[src/rtl/alu_pkg.sv]
`default_nettype none
// ============================================================================
//  Module      : alu_pkg
//  Description : Shared constants, instruction layout and decode helpers for
//                the ALU issue/writeback stage.
//  Revision    : 1.0 - initial release
// ============================================================================
package alu_pkg;

    // Datapath geometry (fixed by the downstream 16-bit ALU)
    localparam int ALU_DW   = 16;
    localparam int ALU_AW   = 3;
    localparam int ALU_NREG = 8;

    // Opcodes; 0..10 go to the ALU, 11 is load-immediate, 12..15 illegal
    localparam logic [3:0] OP_ADD = 4'd0;
    localparam logic [3:0] OP_SUB = 4'd1;
    localparam logic [3:0] OP_SHL = 4'd2;
    localparam logic [3:0] OP_SHR = 4'd3;
    localparam logic [3:0] OP_SRA = 4'd4;
    localparam logic [3:0] OP_ROL = 4'd5;
    localparam logic [3:0] OP_ROR = 4'd6;
    localparam logic [3:0] OP_AND = 4'd7;
    localparam logic [3:0] OP_OR  = 4'd8;
    localparam logic [3:0] OP_NOR = 4'd9;
    localparam logic [3:0] OP_XOR = 4'd10;
    localparam logic [3:0] OP_LDI = 4'd11;

    // Instruction field bit positions
    localparam int OP_MSB  = 15;
    localparam int OP_LSB  = 12;
    localparam int RD_MSB  = 11;
    localparam int RD_LSB  = 9;
    localparam int RA_MSB  = 8;
    localparam int RA_LSB  = 6;
    localparam int RB_MSB  = 5;
    localparam int RB_LSB  = 3;
    localparam int SH_MSB  = 3;
    localparam int SH_LSB  = 0;
    localparam int IMM_MSB = 8;
    localparam int IMM_LSB = 0;

    // Condition code bit order {N,Z,C,V}
    localparam int CC_N = 3;
    localparam int CC_Z = 2;
    localparam int CC_C = 1;
    localparam int CC_V = 0;

    typedef struct packed {
        logic [3:0]        op;
        logic [ALU_AW-1:0] rd;
        logic [ALU_AW-1:0] ra;
        logic [ALU_AW-1:0] rb;
        logic [3:0]        shamt;
        logic [8:0]        imm9;
    } instr_t;

    // Split an instruction word into its (overlapping) fields
    function automatic instr_t decode(input logic [15:0] word);
        instr_t d;
        d.op    = word[OP_MSB:OP_LSB];
        d.rd    = word[RD_MSB:RD_LSB];
        d.ra    = word[RA_MSB:RA_LSB];
        d.rb    = word[RB_MSB:RB_LSB];
        d.shamt = word[SH_MSB:SH_LSB];
        d.imm9  = word[IMM_MSB:IMM_LSB];
        return d;
    endfunction

    // Sign-extend the 9-bit immediate to the datapath width
    function automatic logic [ALU_DW-1:0] sext_imm9(input logic [8:0] imm);
        return {{(ALU_DW-9){imm[8]}}, imm};
    endfunction

endpackage
`default_nettype wire

[src/rtl/alu_regfile.sv]
`default_nettype none
// ============================================================================
//  Module      : alu_regfile
//  Description : 8 x DW register file, two combinational read ports, one
//                write port and one combinational debug read port.
//  Revision    : 1.0 - initial release
// ============================================================================
module alu_regfile
    import alu_pkg::*;
#(
    parameter int DW   = ALU_DW,
    parameter int AW   = ALU_AW,
    parameter int NREG = ALU_NREG
) (
    input  logic          clk,
    input  logic          rst_n,
    input  logic          i_we,
    input  logic [AW-1:0] i_waddr,
    input  logic [DW-1:0] i_wdata,
    input  logic [AW-1:0] i_raddr_a,
    output logic [DW-1:0] o_rdata_a,
    input  logic [AW-1:0] i_raddr_b,
    output logic [DW-1:0] o_rdata_b,
    input  logic [AW-1:0] i_dbg_addr,
    output logic [DW-1:0] o_dbg_data
);

    logic [DW-1:0] r_mem [NREG];

    // Storage: cleared on reset, one write per cycle
    always_ff @(posedge clk or negedge rst_n) begin
        if (!rst_n) begin
            for (int i = 0; i < NREG; i++) begin
                r_mem[i] <= '0;
            end
        end else if (i_we) begin
            r_mem[i_waddr] <= i_wdata;
        end
    end

    // Reads see committed contents only; a same-cycle write appears after the edge
    assign o_rdata_a  = r_mem[i_raddr_a];
    assign o_rdata_b  = r_mem[i_raddr_b];
    assign o_dbg_data = r_mem[i_dbg_addr];

endmodule
`default_nettype wire

[src/rtl/alu_issue.sv]
`default_nettype none
// ============================================================================
//  Module      : alu_issue
//  Description : Issue/writeback stage in front of the 16-bit ALU. Decodes one
//                instruction per cycle, reads/forwards operands, registers the
//                ALU inputs and commits the ALU result and condition codes.
//  Revision    : 1.0 - initial release
// ============================================================================
module alu_issue
    import alu_pkg::*;
#(
    parameter int DW = ALU_DW,
    parameter int AW = ALU_AW
) (
    input  logic          clk,
    input  logic          rst_n,
    input  logic          in_valid,
    output logic          in_ready,
    input  logic [15:0]   in_instr,
    output logic [DW-1:0] alu_valA,
    output logic [DW-1:0] alu_valB,
    output logic [3:0]    alu_aluop,
    output logic [3:0]    alu_shift,
    output logic          alu_sub,
    output logic          alu_lr,
    input  logic [DW-1:0] alu_result,
    input  logic [3:0]    alu_cc,
    output logic [3:0]    cc_q,
    output logic          wb_valid,
    output logic [AW-1:0] wb_addr,
    output logic [DW-1:0] wb_data,
    output logic          err,
    input  logic          err_clr,
    input  logic [AW-1:0] dbg_addr,
    output logic [DW-1:0] dbg_data
);

    instr_t        w_ins;
    logic          w_accept;
    logic          w_legal;
    logic          w_is_ldi;
    logic          w_issue;
    logic [DW-1:0] w_rf_a;
    logic [DW-1:0] w_rf_b;
    logic [DW-1:0] w_op_a;
    logic [DW-1:0] w_op_b;
    logic [DW-1:0] w_wb_data;

    logic          r_ex_valid;
    logic [AW-1:0] r_ex_rd;
    logic          r_ex_ldi;
    logic [DW-1:0] r_ex_imm;
    logic [DW-1:0] r_alu_a;
    logic [DW-1:0] r_alu_b;
    logic [3:0]    r_alu_op;
    logic [3:0]    r_alu_sh;
    logic [3:0]    r_cc;
    logic          r_err;

    assign w_ins    = decode(in_instr);
    assign w_accept = in_valid & in_ready;
    assign w_legal  = (w_ins.op <= OP_LDI);
    assign w_is_ldi = (w_ins.op == OP_LDI);
    assign w_issue  = w_accept & w_legal;

    // The instruction in ex commits this cycle; LDI bypasses the ALU
    assign w_wb_data = r_ex_ldi ? r_ex_imm : alu_result;

    // Operand bypass from the committing instruction, per operand
    assign w_op_a = (r_ex_valid && (r_ex_rd == w_ins.ra)) ? w_wb_data : w_rf_a;
    assign w_op_b = (r_ex_valid && (r_ex_rd == w_ins.rb)) ? w_wb_data : w_rf_b;

    alu_regfile #(
        .DW   (DW),
        .AW   (AW),
        .NREG (ALU_NREG)
    ) u_regfile (
        .clk        (clk),
        .rst_n      (rst_n),
        .i_we       (r_ex_valid),
        .i_waddr    (r_ex_rd),
        .i_wdata    (w_wb_data),
        .i_raddr_a  (w_ins.ra),
        .o_rdata_a  (w_rf_a),
        .i_raddr_b  (w_ins.rb),
        .o_rdata_b  (w_rf_b),
        .i_dbg_addr (dbg_addr),
        .o_dbg_data (dbg_data)
    );

    // Execute slot: tracks the instruction whose result commits next cycle
    always_ff @(posedge clk or negedge rst_n) begin
        if (!rst_n) begin
            r_ex_valid <= 1'b0;
            r_ex_rd    <= '0;
            r_ex_ldi   <= 1'b0;
            r_ex_imm   <= '0;
        end else begin
            r_ex_valid <= w_issue;
            if (w_issue) begin
                r_ex_rd  <= w_ins.rd;
                r_ex_ldi <= w_is_ldi;
                r_ex_imm <= sext_imm9(w_ins.imm9);
            end
        end
    end

    // ALU input registers: loaded on a legal accept, held otherwise
    always_ff @(posedge clk or negedge rst_n) begin
        if (!rst_n) begin
            r_alu_a  <= '0;
            r_alu_b  <= '0;
            r_alu_op <= '0;
            r_alu_sh <= '0;
        end else if (w_issue) begin
            if (w_is_ldi) begin
                r_alu_a  <= '0;
                r_alu_b  <= '0;
                r_alu_op <= OP_ADD;
                r_alu_sh <= '0;
            end else begin
                r_alu_a  <= w_op_a;
                r_alu_b  <= w_op_b;
                r_alu_op <= w_ins.op;
                r_alu_sh <= w_ins.shamt;
            end
        end
    end

    // Status register: only ALU-class commits update the condition codes
    always_ff @(posedge clk or negedge rst_n) begin
        if (!rst_n) begin
            r_cc <= '0;
        end else if (r_ex_valid && !r_ex_ldi) begin
            r_cc <= alu_cc;
        end
    end

    // Sticky illegal-opcode flag; while set the stage refuses input
    always_ff @(posedge clk or negedge rst_n) begin
        if (!rst_n) begin
            r_err <= 1'b0;
        end else if (w_accept && !w_legal) begin
            r_err <= 1'b1;
        end else if (err_clr && r_err) begin
            r_err <= 1'b0;
        end
    end

    assign in_ready  = ~r_err;
    assign err       = r_err;
    assign alu_valA  = r_alu_a;
    assign alu_valB  = r_alu_b;
    assign alu_aluop = r_alu_op;
    assign alu_shift = r_alu_sh;
    assign alu_sub   = (r_alu_op == OP_SUB);
    assign alu_lr    = (r_alu_op == OP_SHL) || (r_alu_op == OP_ROL);
    assign cc_q      = r_cc;
    assign wb_valid  = r_ex_valid;
    assign wb_addr   = r_ex_rd;
    assign wb_data   = w_wb_data;

endmodule
`default_nettype wire

[config.mk]
export PLATFORM = ihp-sg13g2
export DESIGN_NAME = alu_issue
export DESIGN_NICKNAME = d
export VERILOG_FILES = /design/src/rtl/alu_pkg.sv /design/src/rtl/alu_regfile.sv /design/src/rtl/alu_issue.sv
export SDC_FILE = /design/constraint.sdc
export NUM_CORES = 1
export LEC_CHECK = 0
export ABC_AREA = 1
export BUFFER_PORTS_ARGS = -buffer_cell sg13g2_buf_2
export CAP_MARGIN = 20
export CORE_ASPECT_RATIO = 0.8
export CORE_MARGIN = 18
export CORE_UTILIZATION = 40
export CTS_CLUSTER_DIAMETER = 40
export DETAILED_ROUTE_END_ITERATION = 8
export HOLD_SLACK_MARGIN = 0.12
export SETUP_SLACK_MARGIN = 0.3
export SLEW_MARGIN = 15
export SYNTH_ARGS = -nofsm -noshare
export SYNTH_HDL_FRONTEND = slang
export SYNTH_HIERARCHICAL = 1
export SYNTH_SLANG_ARGS = --single-unit
[constraint.sdc]
create_clock -name clk -period 0.94 [get_ports clk]
set_input_delay 0 -clock clk [delete_from_list [all_inputs] [get_ports clk]]
set_output_delay 0 -clock clk [all_outputs]
set_load 0.05 [all_outputs]
### Word level (Yosys, flattened, before mapping)

Cells that the tools add are included.

| word-level totals | value |
|---|---|
| flip-flop bits (word level) | 187 |

| cells by class | value |
|---|---|
| eq/ne operators | 6 |
| muxes and demuxes | 21 |
| bitwise gates (word level) | 7 |
| magnitude comparators | 6 |
| reductions and logical operators | 10 |

Operators with widths:

| cell | count |
|---|---|
| $mux W16 | 12 |
| $bmux W16 S3 | 3 |
| $bwmux W128 | 1 |
| $demux W16 S3 | 1 |
| $ge A4 B4 Y1 const B | 4 |
| $not A3 Y4 | 4 |
| $mux W4 | 2 |
| $eq A3 B3 Y1 | 2 |
| $logic_and A1 B1 Y1 | 6 |
| $eq A4 B1 Y1 const B | 1 |
| $eq A4 B2 Y1 const B | 1 |
| $eq A4 B3 Y1 const B | 1 |
| $eq A4 B4 Y1 const B | 1 |
| $le A4 B4 Y1 const B | 1 |
| $lt A4 B1 Y1 const B | 1 |
| $and A1 B1 Y1 | 2 |
| $logic_not A1 Y1 | 2 |
| $mux W1 | 2 |
| $reduce_bool A2 Y1 | 1 |
| $logic_or A1 B1 Y1 | 1 |
| $not A1 Y1 | 1 |

### Longest topological paths before layout

| depth | value |
|---|---|
| word-level depth | 6 |
| mapped depth | 12 |

### Cells and area by module

The synthesis kept the hierarchy.

By module, submodules not included:

| module | seq. area each (µm²) | area an instance (µm²) | cells an instance | times used |
|---|---|---|---|---|
| alu_regfile | 6270.6 | 17331.1 | 1497 | 1 |
| alu_issue | 2890.3 | 5855.1 | 374 | 1 |

### Worst setup path before layout

Ideal clock, no wire load.

| path | value |
|---|---|
| path kind | register to register |
| start point | reg r_ex_rd[2], in the netlist wb_addr[2] |
| end point | reg r_alu_b[10], in the netlist alu_valB[10] |
| setup time | 118 ps |
| setup slack | -237 ps |
| cell stages (with the launch flop) | 9 |
| path buffers | 2 |
| data arrival time | 1059 ps |
| cells stage by stage | dfrbpq_1 -> nand2b_1 -> nor2b_1 -> buf_2 -> nand2_2 -> buf_4 -> nand2b_2 -> nand3_1 -> nand2_1 |

| between the ends | value |
|---|---|
| cells in the longest elaborated chain, start to end | 4 |

RTL lines:

| element | line | text |
|---|---|---|
| start, declared | alu_issue.sv:50 | `logic [AW-1:0] r_ex_rd;` |
| start signal, assigned | alu_issue.sv:101 | `r_ex_rd <= w_ins.rd;` |
| $eq A3 B3 Y1 | alu_issue.sv:71 | `assign w_op_b = (r_ex_valid && (r_ex_rd == w_ins.rb)) ? w_wb_data : w_rf_b;` |
| $logic_and A1 B1 Y1 | alu_issue.sv:71 |  |
| $mux W16 | alu_issue.sv:71 |  |
| $mux W16 | alu_issue.sv:116 | `if (w_is_ldi) begin` |
| end signal, assigned | alu_issue.sv:123 | `r_alu_b <= w_op_b;` |
| end, declared | alu_issue.sv:54 | `logic [DW-1:0] r_alu_b;` |

No other way between the ends.
A chain may end at the register's enable or synchronous reset.

### Worst setup path in the final report

| path | value |
|---|---|
| start point | reg r_ex_ldi |
| end point | out wb_data[13] |

| between the ends | value |
|---|---|
| cells in the longest elaborated chain, start to end | 1 |

RTL lines:

| element | line | text |
|---|---|---|
| start, declared | alu_issue.sv:51 | `logic r_ex_ldi;` |
| start signal, assigned | alu_issue.sv:102 | `r_ex_ldi <= w_is_ldi;` |
| $mux W16 | alu_issue.sv:67 | `assign w_wb_data = r_ex_ldi ? r_ex_imm : alu_result;` |
| end, declared | alu_issue.sv:31 | `output logic [DW-1:0] wb_data,` |

No other way between the ends.

==> metrics.md <==
| Metric | Value |
|---|---|
| Area growth, synth to finish | 53.9% |
| CP required | 0.94 ns |
| Synth Cell Area | 23200 um^2 |
| Antenna Cells | 0 |
| Final hold slack | -0.0616 ns |
| Starting Density | 0.407 |
| Metal2 wire length | 38200 um |
| Tot Pwr | 43.2 mW |
| Count leader, synth | nand2_1 |
| Max clock buf depth | 3 |
| Max-Cap Viols | 0 |
| RSZ-0062 raised after global routing | yes |
| P_leak | 1730 nW |
| Worst path arrival time | 1.24 ns |
| Mapped Nets | 1914 |
| Yosys top cell area share | 0.395 |
| Fin. Hold Viols | 1 |
| Grt ovf | 0 |
| Critical-path cell list | buf_1, nand2_2, inv_4, buf_1, a21oi_2, inv_2, buf_8, buf_16 |
| DP Area | 27000 um^2 |
| Clock sink count | 187 |
| Worst-path clk slew | 0.03 ns |
| Net switching power | 14.3 mW |
| TritonCTS Buffers | 49 |
| Layout cell share with drive strength beyond 1 | 0.383 |
| Switching share of power | 0.331 |
| DRT iter0 DRCs | 1501 |
| Crit share post-route | 1.32 |
| Die X-Extent | 305 um |
| Top_reg_cell synth | dfrbpq_1 |
| FMAX | 804 MHz |
| Crit path max fanout | 8 |
| Post-synthesis cell type count | 24 |
| DRC | 0 |
| Nets | 2574 |
| Post-Place Worst Slack | -0.269 ns |
| I/O Buffers | 126 |
| Antenna Nets Post-Route | 0 |
| Filler cells | 2738 |
| Max-fanout violation count | 1 |
| Metal3 WL | 31100 um |
| Failing checks | negative hold slack, max-fanout violations, negative setup slack |
| Avg Cell Area, Syn | 12.4 um^2 |
| CP max stage cell | dfrbpq_2 |
| Clock period minus final worst setup slack | 1.24 ns |
| Fin Clk Skew | 0.0103 ns |
| YS warnings | 4 |
| Clk root buf | buf_8 |
| Wire length on Metal4 | 7850 um |
| First-pass GRT wire length | 103000 um |
| Largest net degree at the start of global routing | 17 |
| Clock power share | 0.183 |
| Drt pass-1 iters | 5 |
| Highest Signal Layer | Metal5 |
| Area leader, netlist | dfrbpq_1 |
| Sequential cell area | 9400 um^2 |
| Well Taps | 0 |
| Peak supply drop | 45100 uV |
| P per Cell Area | 1210 nW/um^2 |
| Sequential share of the synthesized area | 0.395 |
| Post-DP HPWL | 50300 um |
| Critical Path Max Stage Delay | 0.25 ns |
| Outcome | finished with violations |
| H-tree levels | 5 |
| Multi-input gate area | 12100 um^2 |
| Seq cells post-synth | 187 |
| Core Util, Final | 0.627 |
| Core ar. | 56900 um^2 |
| Design area | 35700 um^2 |
| Synth top area cells | dfrbpq_1, nand2_1, nand3_1 |
| Final Setup Violations | 208 |
| Num rows | 56 |
| Post-synth top cells | nand2_1, nand3_1, dfrbpq_1 |
| Seq pwr share | 0.405 |
| Die Ht | 251 um |
| Via count | 15700 |
| CTS tree | done |
| Hold Crit Class | input port to register |
| CP Capture Type | output port |
| Total track usage | 0.115 |
| Vias in the first global route | 14300 |
| Syn Inst Count | 1871 |
| Final setup margin | -0.304 ns |
| Die ar. | 76700 um^2 |
| TNS Setup | -30.75 ns |
| Worst slew pin tran | 0.298 ns |
| Final Max Slew Viols | 0 |
| Initial antenna violation count | 0 |
| GP Congestion | 0.551 |
| Vias per cell | 6.20 |
| Io pins | 127 |
| Comb power frac | 0.412 |
| Mean routed wirelength per cell | 30.4 um |
| Critical Path Most Common Cell | buf_1 |
| Clock Latency Late Sink | 0.39 ns |
| Pint | 28.9 mW |
| Total Wirelength | 77200 um |
| Slew Limit Headroom | 0.881 |
| Crit Path Category | register to output port |
| Worst setup SP type | register |
routing by layer:
metal,vias up,global-route usage
Metal1,7285,-
Metal2,7361,0.285
Metal3,1063,0.179
Metal4,7,0.00779
Metal5,-,0
sequential cells by signal (all words and copies together), names as in the netlist:
register,count
alu_aluop,4
wb_valid,1
alu_valA,16
cc_q,4
wb_addr,3
alu_valB,16
err,1
u_regfile/r_mem,128
alu_shift,4
r_ex_imm,9
r_ex_ldi,1
per-stage QoR:
step | cells | hold slack (ns)
after floorplan | 1871 | 0.0738
after global placement | 2219 | 0.134
after detailed placement | 2220 | 0.139
after CTS | 2453 | -0.147
after global routing | 2536 | -0.0852
final | 2536 | -0.0616
final timing paths:
check	cells after the start	slack, ns	end	startpoint
setup / recovery	8	-0.30	wb_data[13]	r_ex_ldi
hold / removal	4	-0.06	err	in_valid
setup reg to reg	15	-0.29	alu_valA[7]	u_regfile/r_mem[39]
hold reg to reg	2	0.29	u_regfile/r_mem[115]	u_regfile/r_mem[115]
max in group asynchronous	5	0.25	alu_shift[1]	rst_n
min in group asynchronous	2	0.23	r_ex_imm[1]	rst_n
logic make-up (layout without fill, tap and decap cells):
group / Yosys count / in the layout / synth area share
simple gates: 1229 / 1229 / 0.417
buf+inv: 288 / 953 / 0.118
flops: 187 / 187 / 0.395
compound gates: 154 / 154 / 0.0603
mux: 9 / 9 / 0.00704
xor+xnor: 4 / 4 / 0.00250
final cells by class:
type,count,share of cell area
multi-input cells,1396,0.338
flip-flops and latches,187,0.264
inverters,170,0.0457
clock buffers,51,0.0426
repair buffers,727,0.309
clock inverters,5,0.000763
placed cells by master, fill, tap and decap left out:
cell	count
a21oi_1	3
a21oi_2	9
buf_1	315
buf_16	63
buf_2	114
buf_4	23
buf_8	240
dfrbpq_1	53
dfrbpq_2	134
dlygate4sd3_1	23
inv_1	26
inv_16	3
inv_2	63
inv_4	76
inv_8	7
mux2_1	9
nand2_1	673
nand2_2	180
nand2b_1	23
nand2b_2	24
nand3_1	210
nor2_1	39
nor2_2	24
nor2b_1	45
nor2b_2	9
nor3_2	1
nor4_2	1
o21ai_1	142
xor2_1	4
power groups by stage:
stage	combinational (mW)	sequential, mW	clock, mW
floorplan	6.71	17.0	0
finish	17.8	17.5	7.92
detailed placement	11.5	16.6	0
global route	19.0	17.7	8.23
global placement	11.3	16.5	0
CTS	14.7	17.0	7.78
worst max-delay path, delay by kind of cell, from the launching register on:
kind / cells / cell delay [ns]
simple gates: 1 / 0.07
flops: 1 / 0.25
buf+inv: 6 / 0.51
compound gates: 1 / 0.04
repair_timing:
item	4_1_cts	5_1_grt
setup buffers	154	83
endpoints found under the hold margin	150	78
gates resized for setup	544	355
setup endpoints to repair	270	413
pin swaps	91	99
hold buffers	23	1
Power figures use the tool's default switching activity.
